File: src/rtl/partition_sweep_pkg.sv
`default_nettype none
// ============================================================================
// Module      : partition_sweep_pkg
// Description : Shared types and width helpers for the exhaustive partition
//               sweep checker (FSM state encoding, accumulator widths).
// Revision    : 1.0 - initial release
// ============================================================================
package partition_sweep_pkg;

    // Sweep controller states, explicitly 2 bits wide.
    typedef enum logic [1:0] {
        IDLE    = 2'd0,
        SETTLE  = 2'd1,
        CAPTURE = 2'd2,
        DONE    = 2'd3
    } sweep_state_t;

    // Bits needed to hold a popcount of a num_out-bit vector (0..num_out).
    function automatic int popcnt_width(input int num_out);
        return $clog2(num_out + 1);
    endfunction

    // Bit-flip total: up to 2^num_in vectors, each contributing at most num_out.
    function automatic int bit_err_width(input int num_in, input int num_out);
        return num_in + 1 + $clog2(num_out + 1);
    endfunction

    // Settle counter runs 0..settle_cycles-1; never narrower than one bit.
    function automatic int settle_cnt_width(input int settle_cycles);
        return (settle_cycles < 2) ? 1 : $clog2(settle_cycles);
    endfunction

endpackage
`default_nettype wire

File: src/rtl/partition_sweep_checker_err_metric.sv
`default_nettype none
// ============================================================================
// Module      : err_metric_unit
// Description : Combinational error metrics between an exact and an
//               approximate partition output.
//   i_exact    - exact partition output
//   i_approx   - approximate partition output
//   o_mismatch - outputs differ
//   o_popcnt   - number of differing bits (Hamming distance)
//   o_abs_diff - unsigned |exact - approx|
// Revision    : 1.0 - initial release
// ============================================================================
module err_metric_unit
    import partition_sweep_pkg::*;
#(
    parameter int WIDTH = 3,
    parameter int PC_W  = popcnt_width(WIDTH)
) (
    input  logic [WIDTH-1:0] i_exact,
    input  logic [WIDTH-1:0] i_approx,
    output logic             o_mismatch,
    output logic [PC_W-1:0]  o_popcnt,
    output logic [WIDTH-1:0] o_abs_diff
);

    logic [WIDTH-1:0] w_diff;

    always_comb begin
        w_diff   = i_exact ^ i_approx;
        o_popcnt = '0;
        for (int i = 0; i < WIDTH; i++) begin
            o_popcnt = o_popcnt + PC_W'(w_diff[i]);
        end
    end

    assign o_mismatch = |w_diff;
    // Subtract the smaller from the larger so the result never wraps.
    assign o_abs_diff = (i_exact >= i_approx) ? (i_exact - i_approx)
                                              : (i_approx - i_exact);

endmodule
`default_nettype wire

File: config.mk
export PLATFORM = asap7
export DESIGN_NAME = err_metric_unit
export DESIGN_NICKNAME = d
export VERILOG_FILES = /design/src/rtl/partition_sweep_pkg.sv /design/src/rtl/partition_sweep_checker_err_metric.sv
export SDC_FILE = /design/constraint.sdc
export NUM_CORES = 1
export LEC_CHECK = 0
export BUFFER_PORTS_ARGS = -buffer_cell BUFx2_ASAP7_75t_R
export CAP_MARGIN = 20
export CORE_AREA = 1 1 5.1 5.3
export CORNER = TC
export DETAILED_ROUTE_END_ITERATION = 7
export DIE_AREA = 0 0 6.1 6.3
export PLACE_DENSITY = 0.51
export SYNTH_ARGS = -nofsm -noshare
export SYNTH_HDL_FRONTEND = slang
export SYNTH_SLANG_ARGS = --single-unit
File: constraint.sdc
# times in ps, capacitances in fF
create_clock -name vclk -period 670
set_clock_uncertainty 10 [all_clocks]
set_input_delay 100.5 -clock vclk [all_inputs]
set_output_delay 100.5 -clock vclk [all_outputs]
set_load 5 [all_outputs]
File: asap7_excerpts/config.mk
# Some lines of asap7/config.mk
# A value set with ?= is a default, which the design's own settings replace.
export DONT_USE_CELLS          = *x1p*_ASAP7* *xp*_ASAP7*
export DONT_USE_CELLS          += SDF* ICG*
export MIN_ROUTING_LAYER       ?= M2
export MIN_CLK_ROUTING_LAYER   ?= M4
export MAX_ROUTING_LAYER       ?= M7
File: asap7_excerpts/tech.lef
# Some lines of asap7/lef/asap7_tech_1x_201209.lef
LAYER M2
  TYPE ROUTING ;
  DIRECTION HORIZONTAL ;
  WIDTH 0.018 ;
  PITCH 0.045 0.036 ;
END M2
LAYER M3
  TYPE ROUTING ;
  DIRECTION VERTICAL ;
  PITCH 0.036 ;
  WIDTH 0.018 ;
END M3
LAYER M4
  TYPE ROUTING ;
  DIRECTION HORIZONTAL ;
  PITCH 0.048 ;
  WIDTH 0.024 ;
END M4
LAYER M5
  TYPE ROUTING ;
  DIRECTION VERTICAL ;
  PITCH 0.048 ;
  WIDTH 0.024 ;
END M5
LAYER M6
  TYPE ROUTING ;
  DIRECTION HORIZONTAL ;
  PITCH 0.064 ;
  WIDTH 0.032 ;
END M6
LAYER M7
  TYPE ROUTING ;
  DIRECTION VERTICAL ;
  PITCH 0.064 ;
  WIDTH 0.032 ;
  TYPE ROUTING ;
  DIRECTION VERTICAL ;
END M7
# Some lines of asap7/lef/asap7sc7p5t_28_R_1x_220121a.lef
SITE asap7sc7p5t
  CLASS CORE ;
  SIZE 0.054 BY 0.270 ;
END asap7sc7p5t
File: asap7_excerpts/setRC.tcl
# Some lines of asap7/setRC.tcl
# Resistance in kohm and capacitance in fF, per um of wire. Final timing uses extracted values instead.
set_layer_rc -layer M2 -resistance 4.62311E-02 -capacitance 1.84542E-01
set_layer_rc -layer M3 -resistance 3.63251E-02 -capacitance 1.53955E-01
set_layer_rc -layer M4 -resistance 2.03083E-02 -capacitance 1.89434E-01
set_layer_rc -layer M5 -resistance 1.93005E-02 -capacitance 1.71593E-01
set_layer_rc -layer M6 -resistance 1.18619E-02 -capacitance 1.76146E-01
set_layer_rc -layer M7 -resistance 1.25311E-02 -capacitance 1.47030E-01
set_wire_rc -signal -resistance 3.23151E-02 -capacitance 1.73323E-01
set_wire_rc -clock -resistance 5.13971E-02 -capacitance 1.44549E-01
File: asap7_excerpts/cells.lib
/* Excerpt of the cell library that the flow read, with its values unchanged. Cells: for some kinds
   of gate, the type with the most instances after synthesis of run 1. Some cells of the worst setup
   path after synthesis of run 1 are included. Delay tables are given for some arcs of that path,
   cut to the rows and columns near its slews and loads. Of an arc's conditions, only those that set
   its delay on the path are kept. All files have the units and conditions of the first. Other
   cells, attributes and tables are omitted. */
/* asap7/lib/NLDM/asap7sc7p5t_AO_RVT_TT_nldm_211120.lib.gz */
library (asap7sc7p5t_AO_RVT_TT_nldm_211120) {
  delay_model : table_lookup;
  capacitive_load_unit (1,ff);
  leakage_power_unit : "1pW";
  time_unit : "1ps";
  voltage_unit : "1V";
  nom_temperature : 25;
  nom_voltage : 0.7;
  operating_conditions (PVT_0P7V_25C) {
    process : 1;
    temperature : 25;
    voltage : 0.7;
  }
  lu_table_template (delay_template_7x7_x1) {
    variable_1 : input_net_transition;
    variable_2 : total_output_net_capacitance;
  }
  cell (AOI21x1_ASAP7_75t_R) {
    area : 0.11664;
    pin (Y) {
      direction : output;
      function : "(!A1 * !B) + (!A2 * !B)";
      timing () {
        related_pin : "B";
        timing_sense : negative_unate;
        timing_type : combinational;
        when : "(A1 * !A2)";
        cell_fall (delay_template_7x7_x1) {
          index_1 ("10, 20");
          index_2 ("0.36, 0.72");
          values ( \
            "7.20458, 8.33107", \
            "9.29622, 10.8268" \
          );
        }
      }
    }
    pin (A1) {
      direction : input;
      capacitance : 1.11252;
    }
    pin (A2) {
      direction : input;
      capacitance : 0.963289;
    }
    pin (B) {
      direction : input;
      capacitance : 1.13437;
    }
  }
}
/* asap7/lib/NLDM/asap7sc7p5t_INVBUF_RVT_TT_nldm_220122.lib.gz */
library (asap7sc7p5t_INVBUF_RVT_TT_nldm_211120) {
  lu_table_template (delay_template_7x7_x1) {
    variable_1 : input_net_transition;
    variable_2 : total_output_net_capacitance;
  }
  cell (INVx1_ASAP7_75t_R) {
    area : 0.04374;
    leakage_power () {
      value : 51.1588;
    }
    pin (Y) {
      direction : output;
      function : "!A";
    }
    pin (A) {
      direction : input;
      capacitance : 0.619928;
    }
  }
  cell (INVx2_ASAP7_75t_R) {
    area : 0.05832;
    pin (Y) {
      direction : output;
      function : "!A";
      timing () {
        related_pin : "A";
        timing_sense : negative_unate;
        timing_type : combinational;
        cell_fall (delay_template_7x7_x1) {
          index_1 ("5, 10");
          index_2 ("1.44, 2.88, 5.76");
          values ( \
            "5.72438, 8.12161, 12.8499", \
            "7.30973, 9.83937, 14.5092" \
          );
        }
      }
    }
    pin (A) {
      direction : input;
      capacitance : 1.19281;
    }
  }
}
/* asap7/lib/NLDM/asap7sc7p5t_OA_RVT_TT_nldm_211120.lib.gz */
library (asap7sc7p5t_OA_RVT_TT_nldm_211120) {
  cell (OA21x2_ASAP7_75t_R) {
    area : 0.10206;
    leakage_power () {
      value : 177.822;
    }
    pin (Y) {
      direction : output;
      function : "(A1 * B) + (A2 * B)";
    }
    pin (A1) {
      direction : input;
      capacitance : 0.554684;
    }
    pin (A2) {
      direction : input;
      capacitance : 0.584891;
    }
    pin (B) {
      direction : input;
      capacitance : 0.572654;
    }
  }
}
/* asap7/lib/NLDM/asap7sc7p5t_SIMPLE_RVT_TT_nldm_211120.lib.gz */
library (asap7sc7p5t_SIMPLE_RVT_TT_nldm_211120) {
  lu_table_template (delay_template_7x7_x1) {
    variable_1 : input_net_transition;
    variable_2 : total_output_net_capacitance;
  }
  cell (FAx1_ASAP7_75t_R) {
    area : 0.20412;
    leakage_power () {
      value : 212.189;
    }
    pin (CON) {
      direction : output;
      function : "(!A * !B) + (!A * !CI) + (!B * !CI)";
    }
    pin (SN) {
      direction : output;
      function : "(A * B * !CI) + (A * !B * CI) + (!A * B * CI) + (!A * !B * !CI)";
      timing () {
        related_pin : "CI";
        timing_sense : non_unate;
        timing_type : combinational;
        cell_rise (delay_template_7x7_x1) {
          index_1 ("5, 10, 20");
          index_2 ("0.72, 1.44, 2.88");
          values ( \
            "34.3885, 47.2193, 72.7181", \
            "35.89, 48.6914, 74.2647", \
            "38.7299, 51.8091, 77.2825" \
          );
        }
      }
    }
    pin (A) {
      direction : input;
      capacitance : 1.82696;
    }
    pin (B) {
      direction : input;
      capacitance : 1.99671;
    }
    pin (CI) {
      direction : input;
      capacitance : 1.49446;
    }
  }
  cell (NAND2x1_ASAP7_75t_R) {
    area : 0.08748;
    leakage_power () {
      value : 91.2355;
    }
    pin (Y) {
      direction : output;
      function : "(!A) + (!B)";
    }
    pin (A) {
      direction : input;
      capacitance : 0.990183;
    }
    pin (B) {
      direction : input;
      capacitance : 0.990331;
    }
  }
  cell (OR2x2_ASAP7_75t_R) {
    area : 0.08748;
    pin (Y) {
      direction : output;
      function : "(A) + (B)";
      timing () {
        related_pin : "A";
        timing_sense : positive_unate;
        timing_type : combinational;
        cell_fall (delay_template_7x7_x1) {
          index_1 ("5, 10");
          index_2 ("1.44, 2.88, 5.76");
          values ( \
            "23.2918, 26.7255, 32.4017", \
            "24.6665, 28.09, 33.7801" \
          );
        }
      }
    }
    pin (A) {
      direction : input;
      capacitance : 0.506717;
    }
    pin (B) {
      direction : input;
      capacitance : 0.520764;
    }
  }
}
; ---- The excerpt's cells in the synthesized netlist of run 1
[synth_cell_usage]
columns = cell_type, count, total_area_um2
row1 = INVx1, 4, 0.175
row2 = FAx1, 3, 0.612
row3 = OA21x2, 3, 0.306
row4 = NAND2x1, 3, 0.262
row5 = AOI21x1, 2, 0.233
row6 = OR2x2, 2, 0.175
row7 = INVx2, 2, 0.117
row8 = types not in the excerpt (13), 14, 1.604
row9 = all cells, 33, 3.485

; ---- Worst setup path after synthesis of run 1, arc by arc
; OpenSTA, ideal clock, no wires.
[synth_launch]
kind = input -> output
port_arrival_ps = 100.5
[synth_arcs]
columns = cell_type, pins, edge_in_out, in_slew_ps, fanout, output_load_fF, arc_delay_ps
row1 = INVx2, A to Y, rise to fall, 0.0, 3, 2.00, 5.0
row2 = OR2x2, A to Y, fall to fall, 7.1, 1, 0.53, 21.7
row3 = BUFx2, A to Y, fall to fall, 8.2, 2, 2.48, 21.8
row4 = FAx1, CI to SN, fall to rise, 13.1, 2, 1.67, 53.8
row5 = OA21x2, B to Y, rise to rise, 59.3, 2, 1.57, 32.6
row6 = AO22x2, B2 to Y, rise to rise, 13.8, 1, 1.13, 23.3
row7 = AOI21x1, B to Y, rise to fall, 12.1, 1, 0.40, 7.8
row8 = OA211x2, C to Y, fall to fall, 17.9, 1, 5.00, 50.2
[synth_path_end]
t_arrival_ps = 316.5
t_required_ps = 559.5
slack_ps = 243.0

==> results of run 1 <==
==> how the worst max path moves through the flow <==
stage	end
after CTS	o_abs_diff[1]
after global placement	o_abs_diff[1]
after floorplan	o_abs_diff[1]
final	o_abs_diff[1]
after detailed placement	o_abs_diff[1]
after global routing	o_abs_diff[1]
==> metal layers <==
layer	part of all wire [%]	wire length [microns]	GRT usage [%]	vias up
M7	0	0	0	-
M1	-	-	-	120
M6	0	0	0	0
M3	43	26	3.74	14
M4	9.8	6	0.803	5
M2	38	23	4.39	155
M5	6.6	4	0.762	0
==> cell usage after synthesis (all sizes together) <==
| library cell | number |
|---|---|
| INV | 7 |
| AND3 | 1 |
| NOR2 | 1 |
| OA211 | 1 |
| AO22 | 1 |
| AND2 | 1 |
| AOI21 | 2 |
| BUF | 2 |
| NAND2 | 3 |
| XOR2 | 1 |
| AOI22 | 1 |
| OR3 | 2 |
| FA | 3 |
| OA21 | 3 |
| AO21 | 1 |
| MAJ | 1 |
| OR2 | 2 |
==> power breakdown <==
part           switching, uW  internal, uW  total, uW
Clock                      0             0          0
Sequential                 0             0          0
Combinational           7.20          5.25       12.5
Total                   7.20          5.25       12.5
==> critical path: cells and delay by family <==
kind / cells / cell delay [ps]
AO/OA/AOI/OAI: 4 / 106
AND/OR/NAND/NOR: 1 / 27
buffers and inverters: 3 / 51
adder cells (fa/ha/maj): 1 / 62
==> logic make-up (layout without fill, tap and decap cells) <==
| kind of cell | Yosys count | after routing | synth area share, % |
|---|---|---|---|
| and+or+nand+nor | 10 | 10 | 27.2 |
| buffers and inverters | 9 | 19 | 17.2 |
| adders and majority gates | 4 | 4 | 21.3 |
| AOI/OAI and AO/OA | 9 | 9 | 29.7 |
| xor gates and xnor gates | 1 | 1 | 4.60 |
==> per-stage QoR <==
step / hold slack, ps / setup WS [ps] / power [uW] / cells
floorplan: 237 / 243 / 9.76 / 33
global placement: 273 / 211 / 12.5 / 73
detailed placement: 274 / 211 / 12.6 / 73
CTS: 274 / 211 / 12.6 / 73
global route: 276 / 206 / 13.0 / 73
finish: 273 / 211 / 12.5 / 73
==> area by class of cell <==
| type | count | area share, % |
|---|---|---|
| multi-input cells | 24 | 57.6 |
| repair buffers | 12 | 17.4 |
| well taps | 30 | 17.4 |
| inverters | 7 | 7.56 |
==> reports/metrics.cfg, run 1 <==
[placement]
placed_area_sq_um=5.02
numPortBuffers=12
dp_hpwl_microns=58.8
gp_congestion=0.457

[final_layout]
regArea_sq_um=0
fill_cells=91
antenna-diode-count=0
seq_cell_count=0
synthToLayoutAreaGrowth_pct=43.9
nNetsFinal=54
layout_commonest_cell=BUFx2
clock_buffer_count=0
drive_above_1_share_pct=60.5
fin_util_pct=30.6
final_cell_mix=BUFx2, INVx1, NAND2x1, OA21x2, FAx1
multiInputGateArea_sq_um=2.89
design_area_sq_um=5.02

[routing]
drc=0
antenna_left=0
viasPerCell=4.03
totalWireLength_microns=61
num_vias=294
routedWlPerCell_microns=0.836
drt_iter0_markers=0
firstDrtPassIters=1

[hold_path]
min_from=i_approx[0]
holdPathStages=4
min-delay-path-class=input port to primary output
min_to=o_abs_diff[0]

[setup_path]
critPathArrivalTime_ps=349
cp-startpoint=i_exact[0]
required_ps=560
cp-start-kind=input port
cpPeakStageDelay_ps=62
worst_setup_path_end_kind=primary output
crit_chain=BUFx2, INVx2, OR2x2, FAx1, OA21x2, AO22x2, AOI21x1, OA211x2, BUFx2
crit_type=input port to primary output
crit_fanout=3
crit_slowest_cell=FAx1
crit_top_cell=BUFx2

[floorplan]
initial_core_util_pct=21.2
ios=12
die_y_microns=6.30
core_sq_um=16.4
die_w_microns=6.10
rows=15
die_area_sq_um=38.4

[clock_network]
hold_buffers=0
cts_setup_buffers=0
cts_resized=0

[synthesis]
synth_top_cell_by_area=FAx1
ys_warn_count=1
yosys.area.top_type_share_pct=17.6
ys_types=20
synth.avg_cell_area_sq_um=0.106
seq_area_frac_synth_pct=0
netlist_top_cells_area=FAx1, OA21x2, NAND2x1
syn_nets=42
syn-cell-area_sq_um=3.49
synthCells=33

[global_routing]
grt_pass1_vias=255
grt_use_total_pct=1.98
grt-ovfl-total=0
grt_pass1_wl_microns=102
grt_max_degree=6

[timing]
rsz0062_at_grt=no
final.period_utilization_pct=68.5
finalSetupViolCount=0
max_freq_ghz=2.18
maxSlewViolCount=0
finalSetupTns_ps=0
worstMarginPinSlew_ps=70.1
fin_crit_ps=459
slew_headroom_pct=78.1
hold_viol=0

[pwr]
peakVddDrop_mv=0.464
powerDensity_mw_per_mm2=2480
p_leak_uw=0.00323

[job]
cap_violations=0

[status]
status=completed

(Power assumes the default switching activity.)
==> run 2: changes to the inputs <==
- clock period: 670 -> 439 ps (I/O delays scaled with it)
==> reports/metrics.cfg, run 2 (same netlist as run 1, synthesis figures left out) <==
[status]
status=completed

[routing]
viasPerCell=3.85  ; -4.4%
antenna_left=0  ; unchanged
firstDrtPassIters=1  ; unchanged
routedWlPerCell_microns=0.795  ; -4.9%
num_vias=281  ; -4.4%
drc=0  ; unchanged
drt_iter0_markers=0  ; unchanged
totalWireLength_microns=58  ; -4.9%

[floorplan]
die_y_microns=6.30  ; unchanged
die_area_sq_um=38.4  ; unchanged
ios=12  ; unchanged
rows=15  ; unchanged
core_sq_um=16.4  ; unchanged
die_w_microns=6.10  ; unchanged
initial_core_util_pct=21.2  ; unchanged

[pwr]
powerDensity_mw_per_mm2=3780  ; +52%
p_leak_uw=0.00323  ; unchanged
peakVddDrop_mv=0.835  ; +80%

[hold_path]
min_from=i_approx[0]
holdPathStages=4  ; unchanged
min_to=o_abs_diff[0]
min-delay-path-class=input port to primary output

[clock_network]
cts_setup_buffers=0  ; unchanged
cts_resized=0  ; unchanged
hold_buffers=0  ; unchanged

[final_layout]
nNetsFinal=54  ; unchanged
seq_cell_count=0  ; unchanged
layout_commonest_cell=BUFx2
antenna-diode-count=0  ; unchanged
final_cell_mix=BUFx2, INVx1, NAND2x1, OA21x2, FAx1
clock_buffer_count=0  ; unchanged
drive_above_1_share_pct=60.5  ; unchanged
regArea_sq_um=0  ; unchanged
design_area_sq_um=5.02  ; unchanged
fin_util_pct=30.6  ; unchanged
synthToLayoutAreaGrowth_pct=43.9  ; unchanged

[setup_path]
crit_slowest_cell=FAx1
crit_top_cell=BUFx2
crit_type=input port to primary output
worst_setup_path_end_kind=primary output
required_ps=363  ; -196 ps
critPathArrivalTime_ps=312  ; -37 ps
critical-path-top-delay-family=compound AO/OA/AOI/OAI gates
worst-path-buf-inv=3  ; unchanged
cp-start-kind=input port
crit_chain=BUFx2, INVx2, OR2x2, FAx1, OA21x2, AO22x2, AOI21x1, OA211x2, BUFx2
crit_fanout=3  ; unchanged
cpPeakStageDelay_ps=60  ; about the same

[global_routing]
grt_pass1_vias=292  ; +15%
grt_max_degree=6  ; unchanged
grt_use_total_pct=1.92  ; -0.058 points
grt_pass1_wl_microns=104  ; +2.0%
grt-ovfl-total=0  ; unchanged

[placement]
gp_congestion=0.457  ; unchanged
placed_area_sq_um=5.02  ; unchanged
dp_slack_ps=50.2  ; -161 ps
dp_hpwl_microns=58.2  ; -1.0%
numPortBuffers=12  ; unchanged

[timing]
maxSlewViolCount=0  ; unchanged
worstMarginPinSlew_ps=67.8  ; -2.32 ps
final.setup.worst_slack_ps=51.4  ; -159 ps
max_freq_ghz=2.58
whs_ps=204  ; -69.8 ps
fin_crit_ps=388
rsz0062_at_grt=no
finalSetupViolCount=0  ; unchanged
finalSetupTns_ps=0  ; unchanged
final.period_utilization_pct=88.3
hold_viol=0  ; unchanged
slew_headroom_pct=78.8  ; +0.73 points

[job]
cap_violations=0  ; unchanged

-- run 2: cell counts in the layout (fill, tap and decap cells not counted) --
No cell type changed its count.
-- run 2: worst max path at each step --
stage,to,from,depth (start not counted)
6_report,o_abs_diff[1],i_exact[0],9
5_1_grt,o_abs_diff[1],i_exact[0],9
4_1_cts,o_abs_diff[1],i_exact[0],9
3_5_place_dp,o_abs_diff[1],i_exact[0],9
3_3_place_gp,o_abs_diff[1],i_exact[0],9
2_1_floorplan,o_abs_diff[1],i_exact[0],8
-- run 2: where the power goes --
group	internal (uW)	switching, uW	total, uW
logic	8.01	10.9	18.9
registers	0	0	0
clock network	0	0	0
total	8.01	10.9	18.9
-- run 2: per-stage QoR --
stage / power, uW / std cells
finish: 18.9 / 73
global placement: 19.1 / 73
global route: 19.8 / 73
floorplan: 14.9 / 33
detailed placement: 19.2 / 73
CTS: 19.2 / 73
-- run 2: per-layer routing --
metal | GRT usage, % | wire length [microns]
M7 | 0 | 0
M6 | 0 | 0
M5 | 0.435 | 2
M4 | 1.03 | 6
M3 | 4.07 | 26
M2 | 3.78 | 22
-- run 2: layout make-up --
cell class | instances | area [sq um]
multi-input cells | 24 | 2.89
inverters | 7 | 0.379
repair buffers | 12 | 0.875
fillers | 101 | 11.4
well taps | 30 | 0.875
-- run 2: tightest hold or removal path, stage by stage --
cell     delay (ps)
BUFx2            15
OR2x2            21
NAND2x1          14
BUFx2            31
==> run 3: changes to the inputs <==
- PLACE_DENSITY: 0.51 -> 0.53
- clock period: 439 -> 314 ps (I/O delays scaled with it)
==> reports/metrics.cfg, run 3 (same netlist as run 1, synthesis figures left out) <==
[status]
status=complete, but fails checks
violations=setup timing

[pwr]
p_sw_uw=16.4  ; +50%
powerDensity_mw_per_mm2=5350  ; +42%
peakVddDrop_mv=0.908  ; +8.7%
power_frac_comb_pct=100.0  ; about the same
intPower_uw=15.8  ; +97%
p_clk_share_pct=0  ; unchanged
p_leak_uw=0.00464  ; +44%
seqPwrFrac_pct=0  ; unchanged
switching_share_pct=50.9  ; -6.8 points

[job]
cap_violations=0  ; unchanged

[setup_path]
cp-startpoint=i_exact[0]
crit_end=o_abs_diff[1]
cp-start-kind=input port
critPathArrivalTime_ps=264  ; -48 ps
worst_setup_path_end_kind=primary output
crit_type=input port to primary output
crit_fanout=2  ; -1
required_ps=257  ; -106 ps

[routing]
drc=0  ; unchanged
antenna_left=0  ; unchanged
viasPerCell=3.95  ; +2.6%
num_vias=320  ; +14%
drt_iter0_markers=18  ; +18
totalWireLength_microns=66  ; +14%
routedWlPerCell_microns=0.815  ; +2.6%
firstDrtPassIters=2  ; +1

[global_routing]
grt_use_total_pct=2.44  ; +0.52 points
grt_pass1_vias=345  ; +18%
grt_max_degree=5  ; -1
grt_pass1_wl_microns=131  ; +26%
grt-ovfl-total=0  ; unchanged

[timing]
final.period_utilization_pct=102
fin_crit_ps=321
max_freq_ghz=3.11
finalSetupTns_ps=-7.33  ; -7.33 ps
hold_viol=0  ; unchanged
final.setup.worst_slack_ps=-7.33  ; -58.7 ps
maxSlewViolCount=0  ; unchanged
finalSetupViolCount=1  ; +1
worstMarginPinSlew_ps=53.7  ; -14.2 ps
rsz0062_at_grt=yes
slew_headroom_pct=83.2  ; +4.4 points
whs_ps=173  ; -31.0 ps

[final_layout]
final_cells=81  ; +11%
drive_above_1_share_pct=66.7  ; +6.2 points
regArea_sq_um=0  ; unchanged
fin_util_pct=36.6  ; +6.0 points
synthToLayoutAreaGrowth_pct=72.4
nNetsFinal=62  ; +15%
antenna-diode-count=0  ; unchanged
seq_cell_count=0  ; unchanged
clock_buffer_count=0  ; unchanged
final_cell_mix=BUFx3, BUFx2, INVx1

[placement]
dp_slack_ps=-30.5  ; -80.7 ps
gp_congestion=0.457  ; unchanged
dp_cells=79  ; +8.2%
numPortBuffers=12  ; unchanged
dp_hpwl_microns=63.4  ; +8.9%

[floorplan]
rows=15  ; unchanged
die_y_microns=6.30  ; unchanged
core_sq_um=16.4  ; unchanged
initial_core_util_pct=21.2  ; unchanged
die_w_microns=6.10  ; unchanged
die_area_sq_um=38.4  ; unchanged
ios=12  ; unchanged

[hold_path]
min-delay-path-class=input port to primary output

[clock_network]
hold_buffers=0  ; unchanged

==> run 3: critical path: stages <==
cell     delay (ps)
BUFx12f          12
INVx3             5
OR2x2            26
FAx1             57
OA21x2           30
AO22x2           27
AOI21x1          11
OA211x2          29
BUFx6f           19
==> run 3: area by class of cell <==
class,count,area (sq um)
well taps,30,0.875
multi-input cells,24,2.89
inverters,7,0.394
fillers,99,10.4
repair buffers,20,1.85
==> run 3: layer usage <==
layer / global-route usage [%] / routed length (microns) / vias to the layer above
M2: 5.32 / 23 / 161
M1: - / - / 137
M7: 0 / 0 / -
M6: 0 / 0 / 0
M4: 0.917 / 7 / 4
M5: 0.762 / 4 / 0
M3: 4.88 / 30 / 18
==> run 3: power by group through the flow <==
stage	logic (uW)	clock network, uW	registers, uW
2_1_floorplan	21.2	0	0
3_3_place_gp	28.4	0	0
3_5_place_dp	28.6	0	0
4_1_cts	32.4	0	0
5_1_grt	33.6	0	0
6_report	32.2	0	0
==> run 3: stage by stage <==
stage | cell area [sq um] | power, uW
after floorplan | 3.56 | 21.2
after global placement | 5.54 | 28.4
after detailed placement | 5.54 | 28.6
after CTS | 6.01 | 32.4
after global routing | 6.01 | 33.6
final | 6.01 | 32.2
==> run 3: how the worst min path moves through the flow <==
| stage | from | slack [ps] | depth (start not counted) | end |
|---|---|---|---|---|
| 2_1_floorplan | i_approx[2] | 130 | 3 | o_abs_diff[2] |
| 3_3_place_gp | i_approx[2] | 172 | 5 | o_abs_diff[2] |
| 3_5_place_dp | i_approx[2] | 172 | 5 | o_abs_diff[2] |
| 4_1_cts | i_approx[2] | 173 | 5 | o_abs_diff[2] |
| 5_1_grt | i_approx[2] | 176 | 5 | o_abs_diff[2] |
| 6_report | i_approx[2] | 173 | 5 | o_abs_diff[2] |
==> run 3: timing repair <==
action,CTS,global route
setup buffers,2,0
setup endpoints to repair,1,1
pin swaps,4,0
resized for setup,9,0
